==> src/rtl/rbm_pkg.sv <==
// rtl/rbm_pkg.sv - shared types and default widths for the register bank master
package rbm_pkg;

  localparam int DATA_W_DEF  = 32;
  localparam int ADDR_W_DEF  = 4;
  localparam int TIMEOUT_DEF = 64;

  typedef enum logic [1:0] {
    ST_IDLE     = 2'd0,
    ST_WR       = 2'd1,
    ST_RD       = 2'd2,
    ST_RD_DRAIN = 2'd3
  } state_t;

  // Remaining beats in a burst, encoded as beats minus one.
  typedef logic [ADDR_W_DEF-1:0] beat_cnt_t;

endpackage

==> src/rtl/rbm_watchdog.sv <==
// rtl/rbm_watchdog.sv - stall counter that flags when a burst has stalled TIMEOUT cycles
module rbm_watchdog
  import rbm_pkg::*;
#(
  parameter int TIMEOUT = TIMEOUT_DEF
) (
  input  logic clk,
  input  logic reset_n,
  input  logic stall,
  output logic expired
);

  localparam int CW = $clog2(TIMEOUT + 1);

  logic [CW-1:0] cnt_q, cnt_d;

  // Fires during the TIMEOUT-th consecutive stalled cycle.
  assign expired = stall && (cnt_q == CW'(TIMEOUT - 1));

  // Count consecutive stalls; any progress or an expiry restarts the count.
  always_comb begin
    cnt_d = cnt_q;
    if (!stall || expired) begin
      cnt_d = '0;
    end else begin
      cnt_d = cnt_q + CW'(1);
    end
  end

  // Counter register.
  always_ff @(posedge clk or negedge reset_n) begin
    if (!reset_n) begin
      cnt_q <= '0;
    end else begin
      cnt_q <= cnt_d;
    end
  end

endmodule

==> src/rtl/reg_bank_master.sv <==
// rtl/reg_bank_master.sv - burst master for a 16x32 register bank; RBM_WATCHDOG_EN adds a stall watchdog
module reg_bank_master
  import rbm_pkg::*;
#(
  parameter int DATA_W  = DATA_W_DEF,
  parameter int ADDR_W  = ADDR_W_DEF,
  parameter int TIMEOUT = TIMEOUT_DEF
) (
  input  logic              clk,
  input  logic              reset_n,
  input  logic              cmd_valid,
  output logic              cmd_ready,
  input  logic              cmd_write,
  input  logic [ADDR_W-1:0] cmd_addr,
  input  logic [ADDR_W-1:0] cmd_len,
  input  logic              wr_valid,
  output logic              wr_ready,
  input  logic [DATA_W-1:0] wr_data,
  output logic              rd_valid,
  input  logic              rd_ready,
  output logic [DATA_W-1:0] rd_data,
  output logic              rd_last,
  output logic              rf_write_en,
  output logic [ADDR_W-1:0] rf_write_line,
  output logic [DATA_W-1:0] rf_wdata,
  output logic              rf_read_en,
  output logic [ADDR_W-1:0] rf_read_line,
  input  logic [DATA_W-1:0] rf_rdata,
  output logic              busy,
  output logic              done,
  output logic              err
);

  state_t            state_q, state_d;
  logic [ADDR_W-1:0] ptr_q, ptr_d;
  logic [ADDR_W-1:0] rem_q, rem_d;
  logic [ADDR_W-1:0] wline_q, wline_d;
  logic [DATA_W-1:0] wdata_q, wdata_d;
  logic [DATA_W-1:0] rdata_q, rdata_d;
  logic              cmd_ready_q, cmd_ready_d;
  logic              we_q, we_d;
  logic              rvalid_q, rvalid_d;
  logic              rlast_q, rlast_d;
  logic              done_q, done_d;
  logic              err_q, err_d;
  logic              issue;
  logic              wd_expired;

`ifdef RBM_WATCHDOG_EN
  logic wd_stall;
  assign wd_stall = ((state_q == ST_WR) && !wr_valid) ||
                    (((state_q == ST_RD) || (state_q == ST_RD_DRAIN)) && rvalid_q && !rd_ready);

  rbm_watchdog #(.TIMEOUT(TIMEOUT)) u_watchdog (
    .clk     (clk),
    .reset_n (reset_n),
    .stall   (wd_stall),
    .expired (wd_expired)
  );
`else
  logic unused_timeout;
  assign unused_timeout = (TIMEOUT == 0);
  assign wd_expired     = 1'b0;
`endif

  // A read is issued whenever the output slot is empty or being emptied this cycle.
  assign issue         = (state_q == ST_RD) && (!rvalid_q || rd_ready);
  assign rf_read_en    = issue;
  assign rf_read_line  = (state_q == ST_RD) ? ptr_q : '0;
  assign wr_ready      = (state_q == ST_WR);
  assign busy          = (state_q != ST_IDLE);
  assign cmd_ready     = cmd_ready_q;
  assign rf_write_en   = we_q;
  assign rf_write_line = wline_q;
  assign rf_wdata      = wdata_q;
  assign rd_valid      = rvalid_q;
  assign rd_data       = rdata_q;
  assign rd_last       = rlast_q;
  assign done          = done_q;
  assign err           = err_q;

  // Next-state and next-output computation for the burst sequencer.
  always_comb begin
    state_d  = state_q;
    ptr_d    = ptr_q;
    rem_d    = rem_q;
    wline_d  = wline_q;
    wdata_d  = wdata_q;
    rdata_d  = rdata_q;
    we_d     = 1'b0;
    rvalid_d = rvalid_q;
    rlast_d  = rlast_q;
    done_d   = 1'b0;
    err_d    = err_q;

    unique case (state_q)
      ST_IDLE: begin
        if (cmd_valid && cmd_ready_q) begin
          ptr_d   = cmd_addr;
          rem_d   = cmd_len;
          err_d   = 1'b0;
          state_d = cmd_write ? ST_WR : ST_RD;
        end
      end
      ST_WR: begin
        if (wr_valid) begin
          we_d    = 1'b1;
          wline_d = ptr_q;
          wdata_d = wr_data;
          ptr_d   = ptr_q + ADDR_W'(1);
          if (rem_q == '0) begin
            state_d = ST_IDLE;
            done_d  = 1'b1;
          end else begin
            rem_d = rem_q - ADDR_W'(1);
          end
        end
      end
      ST_RD: begin
        if (rvalid_q && rd_ready) begin
          rvalid_d = 1'b0;
          rlast_d  = 1'b0;
        end
        if (issue) begin
          rdata_d  = rf_rdata;
          rvalid_d = 1'b1;
          rlast_d  = (rem_q == '0);
          ptr_d    = ptr_q + ADDR_W'(1);
          if (rem_q == '0) begin
            state_d = ST_RD_DRAIN;
          end else begin
            rem_d = rem_q - ADDR_W'(1);
          end
        end
      end
      ST_RD_DRAIN: begin
        if (rvalid_q && rd_ready) begin
          rvalid_d = 1'b0;
          rlast_d  = 1'b0;
          if (rlast_q) begin
            state_d = ST_IDLE;
            done_d  = 1'b1;
          end
        end
      end
      default: state_d = ST_IDLE;
    endcase

    if (wd_expired) begin
      state_d  = ST_IDLE;
      we_d     = 1'b0;
      rvalid_d = 1'b0;
      rlast_d  = 1'b0;
      err_d    = 1'b1;
      done_d   = 1'b1;
    end

    cmd_ready_d = (state_d == ST_IDLE);
  end

  // State and output registers; reset drops any burst in flight.
  always_ff @(posedge clk or negedge reset_n) begin
    if (!reset_n) begin
      state_q     <= ST_IDLE;
      ptr_q       <= '0;
      rem_q       <= '0;
      wline_q     <= '0;
      wdata_q     <= '0;
      rdata_q     <= '0;
      cmd_ready_q <= 1'b0;
      we_q        <= 1'b0;
      rvalid_q    <= 1'b0;
      rlast_q     <= 1'b0;
      done_q      <= 1'b0;
      err_q       <= 1'b0;
    end else begin
      state_q     <= state_d;
      ptr_q       <= ptr_d;
      rem_q       <= rem_d;
      wline_q     <= wline_d;
      wdata_q     <= wdata_d;
      rdata_q     <= rdata_d;
      cmd_ready_q <= cmd_ready_d;
      we_q        <= we_d;
      rvalid_q    <= rvalid_d;
      rlast_q     <= rlast_d;
      done_q      <= done_d;
      err_q       <= err_d;
    end
  end

endmodule

==> config.mk <==
export PLATFORM = asap7
export DESIGN_NAME = reg_bank_master
export DESIGN_NICKNAME = d
export VERILOG_FILES = /design/src/rtl/rbm_pkg.sv /design/src/rtl/rbm_watchdog.sv /design/src/rtl/reg_bank_master.sv
export SDC_FILE = /design/constraint.sdc
export NUM_CORES = 1
export LEC_CHECK = 0
export ABC_AREA = 0
export BUFFER_PORTS_ARGS = -buffer_cell BUFx2_ASAP7_75t_R
export CAP_MARGIN = 40
export CORE_UTILIZATION = 51
export CORNER = TC
export DETAILED_ROUTE_END_ITERATION = 10
export PLACE_DENSITY_LB_ADDON = 0.08
export SYNTH_ARGS = -nofsm -noshare
export SYNTH_HDL_FRONTEND = slang
export SYNTH_SLANG_ARGS = --single-unit
==> constraint.sdc <==
# times in ps, capacitances in fF
create_clock -name clk -period 270 [get_ports clk]
set_input_delay 54 -clock clk [delete_from_list [all_inputs] [get_ports clk]]
set_output_delay 54 -clock clk [all_outputs]
set_load 2 [all_outputs]
==> flow_metrics.env, run 1 <==
export IMPL_cp_common_cell="BUFx3"
export IMPL_cts_root_buf="BUFx2"
export IMPL_fmaxAchievable_ghz=3.48
export IMPL_leakagePower_uw=0.0662
export IMPL_swShare_pct=31.8
export IMPL_wl_per_cell_um=1.78
export IMPL_yosys_warnings=1
export IMPL_synth_avg_cell_area_sq_um=0.144
export IMPL_cp_slowest_cell="DFFASRHQNx1"
export IMPL_grt_start_max_net_pins=40
export IMPL_rsz0062_at_grt="true"
export IMPL_crit_fanout=5
export IMPL_dieArea_sq_um=158
export IMPL_utilization_pct=73.1
export IMPL_setup_violations=12
export IMPL_hold_ws_ps=9.83
export IMPL_final_max_slew_violation_count=0
export IMPL_synth_seq_cells=83
export IMPL_synth_compound_area_share_pct=18.9
export IMPL_die_h_um=12.6
export IMPL_h_tree_depth=3
export IMPL_clock_sinks=83
export IMPL_synth_cell_types=32
export IMPL_vdd_drop_max_uv=3720
export IMPL_post_dp_hpwl_um=964
export IMPL_crit_family="flip-flops"
export IMPL_drc_errors=0
export IMPL_p_per_area_mw_per_mm2=6810
export IMPL_drt_iter0_drc=152
export IMPL_numPortBuffers=157
export IMPL_final_layout_size_suffix_gt1_share_pct=45.9
export IMPL_die_x_um=12.6
export IMPL_skew_ps=6.50
export IMPL_vias=4600
export IMPL_hp_class="in2async"
export IMPL_finalWirelength_um=1340
export IMPL_antennaDiodeCount=0
export IMPL_grt_pass1_vias=4240
export IMPL_overflow=0
export IMPL_synthAdderAreaFrac_pct=0
export IMPL_p_int_uw=366
export IMPL_cp_data_required_time_ps=216
export IMPL_via_per_inst=6.12
export IMPL_initial_core_util_pct=52.9
export IMPL_synth_simple_area_share_pct=15.7
export IMPL_timing_rr_start="state_q[0]"
export IMPL_grt_util_all_layers_pct=10.0
export IMPL_crit_arrival_ps=234
export IMPL_ant_nets=0
export IMPL_setup_worst_path_start_class="flip-flop"
export IMPL_violations="negative setup slack"
export IMPL_nets=750
export IMPL_fin_ws_ps=-17.7
export IMPL_ys_seq_area_share_pct=55.0
export IMPL_cts_path_max_buffers=2
export IMPL_synthTopCellsByArea="DFFASRHQNx1, AND2x2, AO21x1"
export IMPL_layout_commonest_cell="BUFx2"
export IMPL_cts_buffers=9
export IMPL_synth_xor_area_share_pct=0.561
export IMPL_final_cell_area_sq_um=78.9
export IMPL_slowest_delay_ps=72
export IMPL_clk_latency_ps=66
export IMPL_post_route_min_period_ps=288
export IMPL_clkPwrFrac_pct=32.9
export IMPL_period_share_pct=107
export IMPL_cts_clk_slew_worst_paths_ps=40
export IMPL_pwr_share_comb_pct=17.1
export IMPL_syn2layout_area_growth_pct=38.1
export IMPL_core_area_sq_um=108
export IMPL_endpoint_kind="primary output"
export IMPL_p_switching_uw=171
export IMPL_rows=38
export IMPL_io_pins=159
export IMPL_yosysTopAreaCellShare_pct=55.0
export IMPL_finalHoldViolCount=0
export IMPL_cts_tree="built"
export IMPL_drv_cap=0
export IMPL_seq_power_share_pct=50.0
export IMPL_synth_area_sq_um=57.2
export IMPL_slew_headroom_pct=64.2
export IMPL_final_cell_mix="BUFx2, DFFASRHQNx1, TIEHIx1"
export IMPL_tightestPinTransition_ps=115
export IMPL_gp_congestion=0.537
export IMPL_grt_pass1_wl_um=2080
export IMPL_critPathKind="reg2out"
export IMPL_worst_path_buf_inv=3
export IMPL_synth_top_cell_by_area="DFFASRHQNx1"
export IMPL_firstDrtPassIters=3
export IMPL_placed_area_sq_um=74.1
export IMPL_path_cells="BUFx3 -> BUFx6f -> AND3x1 -> BUFx3"
export IMPL_status="complete, but fails checks"
export IMPL_syn_inst=398
export IMPL_synth_comb_area_leader="compound AO/OA/AOI/OAI gates"
export IMPL_cp_startpoint="state_q[0]"
export IMPL_n_fill_cell=579
power by group through the flow:
stage,combinational [uW],sequential (uW),clock [uW]
floorplan,42.1,277,0
global placement,90.0,277,0
detailed placement,90.6,278,0
CTS,91.2,269,178
global route,97.7,269,189
finish,92.1,269,177
worst register-to-register path: cells and delay by family (launching register included):
kind                   cells  stage delay, ps
buffers and inverters      3              75
AO/OA/AOI/OAI              2              27
flip-flops                 1              74
XOR/XNOR                   1              47
AND/OR/NAND/NOR            1              37
final cells by class:
class                      instances  area (sq um)  area share, %
timing repair inverter             1        0.0583         0.0739
tap                               76          2.22           2.81
inverter                          85          3.82           4.84
tie                               84          3.67           4.65
multi-input combinational        209          20.5           26.0
sequential                        83          31.5           39.9
clock buffer                      13          1.05           1.33
timing repair buffer             199          16.0           20.3
clock inverter                     2         0.146          0.185
logic make-up (layout without fill, tap and decap cells):
group                  after synthesis  count (layout)
XOR/XNOR                             2               3
AO/OA/AOI/OAI                      104             104
flip-flops                          83              83
buffers and inverters              105             300
AND/OR/NAND/NOR                    102             102
other                                2              84
what timing repair did:
item | CTS | global route
setup buffers | 16 | 7
hold buffers | 1 | 5
resized for setup | 24 | 3
gates cloned | 1 | 1
pin swaps | 8 | 5
hold endpoints to repair | 11 | 5
endpoints found under the setup margin | 7 | 15
synth_stat cells:
| library cell | number |
|---|---|
| AOI22x1 | 2 |
| OA21x2 | 8 |
| AOI211x1 | 2 |
| AO22x2 | 2 |
| BUFx6f | 2 |
| AND2x2 | 68 |
| BUFx2 | 11 |
| NAND2x1 | 8 |
| OA211x2 | 1 |
| NOR2x1 | 8 |
| AND4x1 | 3 |
| AOI21x1 | 5 |
| OA222x2 | 3 |
| OR2x2 | 2 |
| INVx1 | 82 |
| OR3x1 | 3 |
| INVx2 | 2 |
| AND3x1 | 9 |
| TIEHIx1 | 1 |
| AO32x1 | 2 |
| AO21x2 | 1 |
| OR3x2 | 1 |
| XOR2x2 | 1 |
| DFFASRHQNx1 | 83 |
| AO221x1 | 6 |
| BUFx3 | 7 |
| AO21x1 | 67 |
| OAI22x1 | 4 |
| TIELOx1 | 1 |
| AOI221x1 | 1 |
| INVx3 | 1 |
| XNOR2x2 | 1 |
registers in the layout (all words and copies together) (netlist names):
register / cells
rd_valid: 1
state_q: 2
rd_data: 32
done: 1
rf_write_en: 1
rd_last: 1
rem_q: 4
ptr_q: 4
rf_write_line: 4
rf_wdata: 32
cmd_ready: 1
path summary, 6_finish.rpt:
path	end	slack [ps]	depth (start not counted)
max	rf_read_line[1]	-18	4
min	rf_wdata[18]	10	2
max reg2reg	rem_q[2]	-12	7
min reg2reg	rem_q[1]	61	1
max in group asynchronous	rf_wdata[5]	157	3
min in group clk	state_q[1]	16	3
per-stage QoR:
step / TNS, ps / worst slack, ps / cells / power [uW]
6_report: -127 / -17.7 / 752 / 538
5_1_grt: -231 / -27.6 / 752 / 556
4_1_cts: -80.1 / -16.3 / 739 / 538
3_5_place_dp: 0 / 13.3 / 706 / 368
3_3_place_gp: 0 / 15.5 / 706 / 367
2_1_floorplan: 0 / 28.8 / 480 / 319
layer usage:
layer	vias to the layer above	wire [um]	track usage (%)
M7	-	0	0
M6	0	0	0
M5	0	69	3.74
M4	87	187	4.46
M3	375	610	18.2
M2	2425	469	23.7
M1	1713	-	-
No activity file was read; power rests on OpenSTA's default activity.
==> run 2: changes to the inputs <==
==> constraint.sdc (replaced) <==
# times in ps, capacitances in fF
create_clock -name clk -period 290 [get_ports clk]
set_input_delay 58 -clock clk [delete_from_list [all_inputs] [get_ports clk]]
set_output_delay 58 -clock clk [all_outputs]
set_load 2 [all_outputs]
==> run 2 against run 1 <==
The run now ends clean; final area decreased by 2.7%; clock skew is 0.62 ps lower; critical path depth rose by 1; utilization is 2.0 points lower; sequential share of layout area increased by 1.1 points; global-route usage is 0.19 points lower; hold slack worse by 1.9 ps; clock power increased by 3%; non-clock buffer count is 20 lower; cell count decreased by 2.8%; first-iteration DRC count down 38%; combinational power is 8.3% lower; highest routed layer unchanged.
==> flow_metrics.env, run 2 (same netlist as run 1, synthesis figures left out) <==
export IMPL_worstHoldStart="cmd_addr[3]"
export IMPL_crit_arrival_ps=230
export IMPL_rsz0062_at_grt="true"
export IMPL_die_h_um=12.6
export IMPL_dr_wl_m3_um=586
export IMPL_io_pins=159
export IMPL_final_max_slew_violation_count=0
export IMPL_vdd_drop_max_uv=3380
export IMPL_cp_data_required_time_ps=232
export IMPL_period_share_pct=99.5
export IMPL_slew_headroom_pct=71.4
export IMPL_ant_nets=0
export IMPL_fin_ws_ps=1.52
export IMPL_final_cell_mix="BUFx2, DFFASRHQNx1, TIEHIx1"
export IMPL_finalWirelength_um=1280
export IMPL_critPathKind="reg2out"
export IMPL_via_per_inst=6.12
export IMPL_cts_path_max_buffers=2
export IMPL_dieArea_sq_um=158
export IMPL_drv_cap=0
export IMPL_min_path_cells=3
export IMPL_initial_core_util_pct=52.9
export IMPL_whs_endpoint="ptr_q[3]"
export IMPL_drc_errors=0
export IMPL_hold_ws_ps=7.97
export IMPL_cts_clk_slew_worst_paths_ps=36
export IMPL_grt_pass1_vias=4370
export IMPL_cts_tree="built"
export IMPL_setup_worst_path_start_class="flip-flop"
export IMPL_cts_buffers=9
export IMPL_clock_sinks=83
export IMPL_setup_violations=0
export IMPL_r2r_cells=7
export IMPL_r2r_slack_ps=11
export IMPL_p_per_area_mw_per_mm2=6730
export IMPL_layout_commonest_cell="BUFx2"
export IMPL_vias=4471
export IMPL_fmaxAchievable_ghz=3.47
export IMPL_pre_cts_slack_ps=23.9
export IMPL_post_dp_hpwl_um=964
export IMPL_crit_fanout=10
export IMPL_core_area_sq_um=108
export IMPL_endpoint_kind="primary output"
export IMPL_nets=729
export IMPL_h_tree_depth=3
export IMPL_antennaDiodeCount=0
export IMPL_clk_latency_ps=64
export IMPL_drt_iter0_drc=94
export IMPL_overflow=0
export IMPL_worstReg2RegEnd="rem_q[3]"
export IMPL_wl_m4_um=164
export IMPL_grt_pass1_wl_um=2060
export IMPL_die_x_um=12.6
export IMPL_final_layout_size_suffix_gt1_share_pct=43.8
export IMPL_skew_ps=5.88
export IMPL_post_route_min_period_ps=288
export IMPL_wl_m2_um=453
export IMPL_hp_class="in2reg"
export IMPL_syn2layout_area_growth_pct=34.4
export IMPL_numPortBuffers=157
export IMPL_leakagePower_uw=0.0614
export IMPL_grt_util_all_layers_pct=9.85
export IMPL_status="finished clean"
export IMPL_grt_start_max_net_pins=66
export IMPL_firstDrtPassIters=4
export IMPL_tightestPinTransition_ps=91.6
export IMPL_timing_rr_start="state_q[0]"
export IMPL_gp_congestion=0.558
export IMPL_finalHoldViolCount=0
export IMPL_rows=38
export IMPL_wl_per_cell_um=1.75
export IMPL_cts_root_buf="BUFx2"
[run 2: where the power goes]
| group | internal (uW) | leakage (uW) | switching, uW |
|---|---|---|---|
| Clock | 76.6 | 0.00161 | 106 |
| Sequential | 246 | 0.0135 | 4.28 |
| Combinational | 38.5 | 0.0463 | 46.0 |
| Total | 361 | 0.0614 | 156 |
[run 2: worst max-delay path by stage]
stage               start               to  slack [ps]
2_1_floorplan  state_q[0]         rem_q[2]          49
3_3_place_gp     rd_ready       rf_read_en          31
3_5_place_dp     rd_ready      rd_data[13]          24
4_1_cts        state_q[1]  rf_read_line[2]        0.03
5_1_grt        state_q[1]  rf_read_line[2]         -12
6_report       state_q[1]  rf_read_line[2]           2
[run 2: area by class of cell]
class / instances / area (sq um)
Inverter: 85 / 3.81
Timing Repair inverter: 1 / 0.0583
Clock inverter: 1 / 0.0729
Tie cell: 84 / 3.67
Tap cell: 76 / 2.22
Sequential cell: 83 / 31.5
Fill cell: 596 / 31.2
Timing Repair Buffer: 179 / 13.9
Multi-Input combinational cell: 208 / 20.3
Clock buffer: 14 / 1.36
[run 2: per-stage QoR]
stage	TNS (ps)	utilization, %	instance area, sq um	instances	total power (uW)
3_3_place_gp	0	68.3	73.8	703	342
2_1_floorplan	0	-	60.8	480	297
5_1_grt	-52.4	71.1	76.8	731	536
3_5_place_dp	0	68.3	73.8	703	343
6_report	0	71.1	76.8	731	517
4_1_cts	0	70.9	76.6	730	521
[run 2: worst max-delay path, cell delays in order (launching register included)]
cell,delay (ps)
DFFASRHQNx1,70
INVx1,18
BUFx6f,25
NAND2x2,17
NOR2x1,12
BUFx3,23
[run 2: repair_timing]
item                                   4_1_cts  5_1_grt
endpoints found under the hold margin       18        0
pin swaps                                    2        0
resized for setup                           13        3
gates cloned                                 1        0
setup buffers                               10        1
hold buffers                                 1        0
setup endpoints to repair                    5        6
[run 2: metal layers]
metal	GRT usage (%)	part of all wire, %
M3	18.7	46
M5	4.27	5.9
M2	22.2	35
M4	3.75	13
M6	0	0
M7	0	0
==> run 3: changes to the inputs <==
==> constraint.sdc (replaced) <==
# times in ps, capacitances in fF
create_clock -name clk -period 290 [get_ports clk]
set_input_delay 58 -clock clk [delete_from_list [all_inputs] [get_ports clk]]
set_output_delay 58 -clock clk [all_outputs]
set_load 0.5 [all_outputs]
==> run 3 against run 2 <==
Die area unchanged; sequential share of layout area decreased by 0.21 points; routed wire length increased by 0.94%; total power increased by 2.1%; critical endpoint is now rf_read_en; maximum frequency increased by 2.1%; largest power group unchanged; utilization increased by 0.36 points; non-clock buffer count increased by 3; critical path type unchanged; global-route usage about the same; worst setup slack improved by 5.9 ps; clock-buffer cell count decreased by 1.
==> flow_metrics.env, run 3 (same netlist as run 1, synthesis figures left out) <==
export IMPL_drt_iter0_drc=141
export IMPL_r2r_slack_ps=14
export IMPL_setup_worst_path_start_class="flip-flop"
export IMPL_numPortBuffers=157
export IMPL_finalHoldViolCount=0
export IMPL_die_x_um=12.6
export IMPL_final_max_slew_violation_count=0
export IMPL_cts_clk_slew_worst_paths_ps=39
export IMPL_final_cell_mix="BUFx2, DFFASRHQNx1, TIEHIx1"
export IMPL_hp_class="in2reg"
export IMPL_grt_pass1_vias=4280
export IMPL_use_m4_pct=3.43
export IMPL_slew_headroom_pct=34.9
export IMPL_cp_slowest_cell="DFFASRHQNx1"
export IMPL_whs_endpoint="ptr_q[3]"
export IMPL_timing_rr_start="state_q[0]"
export IMPL_layout_commonest_cell="BUFx2"
export IMPL_r2r_cells=6
export IMPL_core_area_sq_um=108
export IMPL_p_per_area_mw_per_mm2=6840
export IMPL_antennaDiodeCount=0
export IMPL_cts_tree="built"
export IMPL_worstHoldStart="cmd_addr[3]"
export IMPL_grt_busiest_layer="M2"
export IMPL_initial_core_util_pct=52.9
export IMPL_post_route_min_period_ps=283
export IMPL_post_dp_hpwl_um=943
export IMPL_cts_buffers=9
export IMPL_skew_ps=6.65
export IMPL_hold_ws_ps=7.30
export IMPL_vias=4519
export IMPL_nets=732
export IMPL_cp_data_required_time_ps=232
export IMPL_die_h_um=12.6
export IMPL_rows=38
export IMPL_leakagePower_uw=0.0622
export IMPL_h_tree_depth=3
export IMPL_io_pins=159
export IMPL_vdd_drop_max_uv=3550
export IMPL_drc_errors=0
export IMPL_worstReg2RegEnd="rf_wdata[8]"
export IMPL_placed_area_sq_um=73.6
export IMPL_slowest_delay_ps=69
export IMPL_final_cells=734
export IMPL_crit_arrival_ps=225
export IMPL_grt_pass1_wl_um=2050
export IMPL_clk_latency_ps=65
export IMPL_tightestPinTransition_ps=208
export IMPL_firstDrtPassIters=4
export IMPL_min_path_cells=3
export IMPL_drv_cap=0
export IMPL_overflow=0
export IMPL_final_cell_area_sq_um=77.2
export IMPL_finalWirelength_um=1290
export IMPL_rsz0062_at_grt="true"
export IMPL_ant_nets=0
export IMPL_clock_sinks=83
export IMPL_gp_congestion=0.533
export IMPL_cts_path_max_buffers=2
export IMPL_status="finished clean"
export IMPL_cts_root_buf="BUFx2"
export IMPL_syn2layout_area_growth_pct=35.0
export IMPL_endpoint_kind="primary output"
export IMPL_m2_usage_pct=23.4
export IMPL_power_uw=528
export IMPL_period_share_pct=97.4
export IMPL_path_cells="NOR2x1 -> OR3x2 -> INVx6 -> BUFx6f"
export IMPL_fmaxAchievable_ghz=3.54
export IMPL_dieArea_sq_um=158
export IMPL_crit_fanout=2
export IMPL_via_per_inst=6.16
export IMPL_grt_util_all_layers_pct=9.80
export IMPL_wl_per_cell_um=1.76
export IMPL_use_m3_pct=17.8
export IMPL_final_layout_size_suffix_gt1_share_pct=44.2
export IMPL_dp_cells=702
export IMPL_setup_violations=0
export IMPL_grt_start_max_net_pins=84
export IMPL_critPathKind="reg2out"
export IMPL_n_fill_cell=610
==> run 3: changes by cell type in the layout (fill, tap and decap cells not counted) <==
cell    delta
BUFx10     +2
BUFx3      +3
BUFx4f     -1
BUFx6f     -1
BUFx8      -1
INVx1      -1
INVx4      +1
INVx6      +1
==> run 3: worst max path at each step <==
stage / startpoint / slack, ps / endpoint
5_1_grt: state_q[1] / -5 / rf_read_line[2]
3_5_place_dp: rd_ready / 22 / rd_data[28]
3_3_place_gp: rd_ready / 26 / rd_data[1]
4_1_cts: state_q[1] / -0.8 / rf_read_line[2]
6_report: rd_valid / 7 / rf_read_en
2_1_floorplan: state_q[0] / 49 / rem_q[2]
==> run 3: final cells by class <==
cell class	count	area, sq um	area share, %
clock buffer	13	1.44	1.87
clock inverter	2	0.175	0.227
inverter	85	3.83	4.97
multi-input combinational	208	20.3	26.2
sequential	83	31.5	40.8
tap	76	2.22	2.87
tie	84	3.67	4.76
timing repair buffer	182	14.1	18.2
timing repair inverter	1	0.0875	0.113
==> run 3: stage by stage <==
step | utilization [%] | setup TNS [ps] | setup WS [ps]
after global placement | 68.1 | 0 | 26.3
after floorplan | - | 0 | 48.8
final | 71.5 | 0 | 7.45
after global routing | 71.5 | -11.4 | -4.80
after detailed placement | 68.1 | 0 | 22.0
after CTS | 70.4 | -0.768 | -0.768
==> run 3: power breakdown <==
group / internal [uW] / switching [uW]
logic: 38.1 / 37.5
registers: 246 / 4.16
clock network: 89.4 / 113
total: 374 / 154
==> run 3: worst max-delay path: cells and delay by family, from the launching register on <==
family	cells	cell delay, ps
DFF	1	69
buffers and inverters	2	26
and+or+nand+nor	2	63
==> run 3: metal layers <==
metal	wire length, um	up-vias
M1	-	1678
M2	472	2380
M3	580	369
M4	165	90
M5	73	2
M6	0	0
M7	0	-
==> run 3: repair_timing <==
action                                  CTS  global route
endpoints found under the setup margin    3             7
setup buffers                             7             7
cloned                                    1             0
endpoints found under the hold margin     0             5
hold buffers                              0             2
pin swaps                                 1             2
resized for setup                         6            11
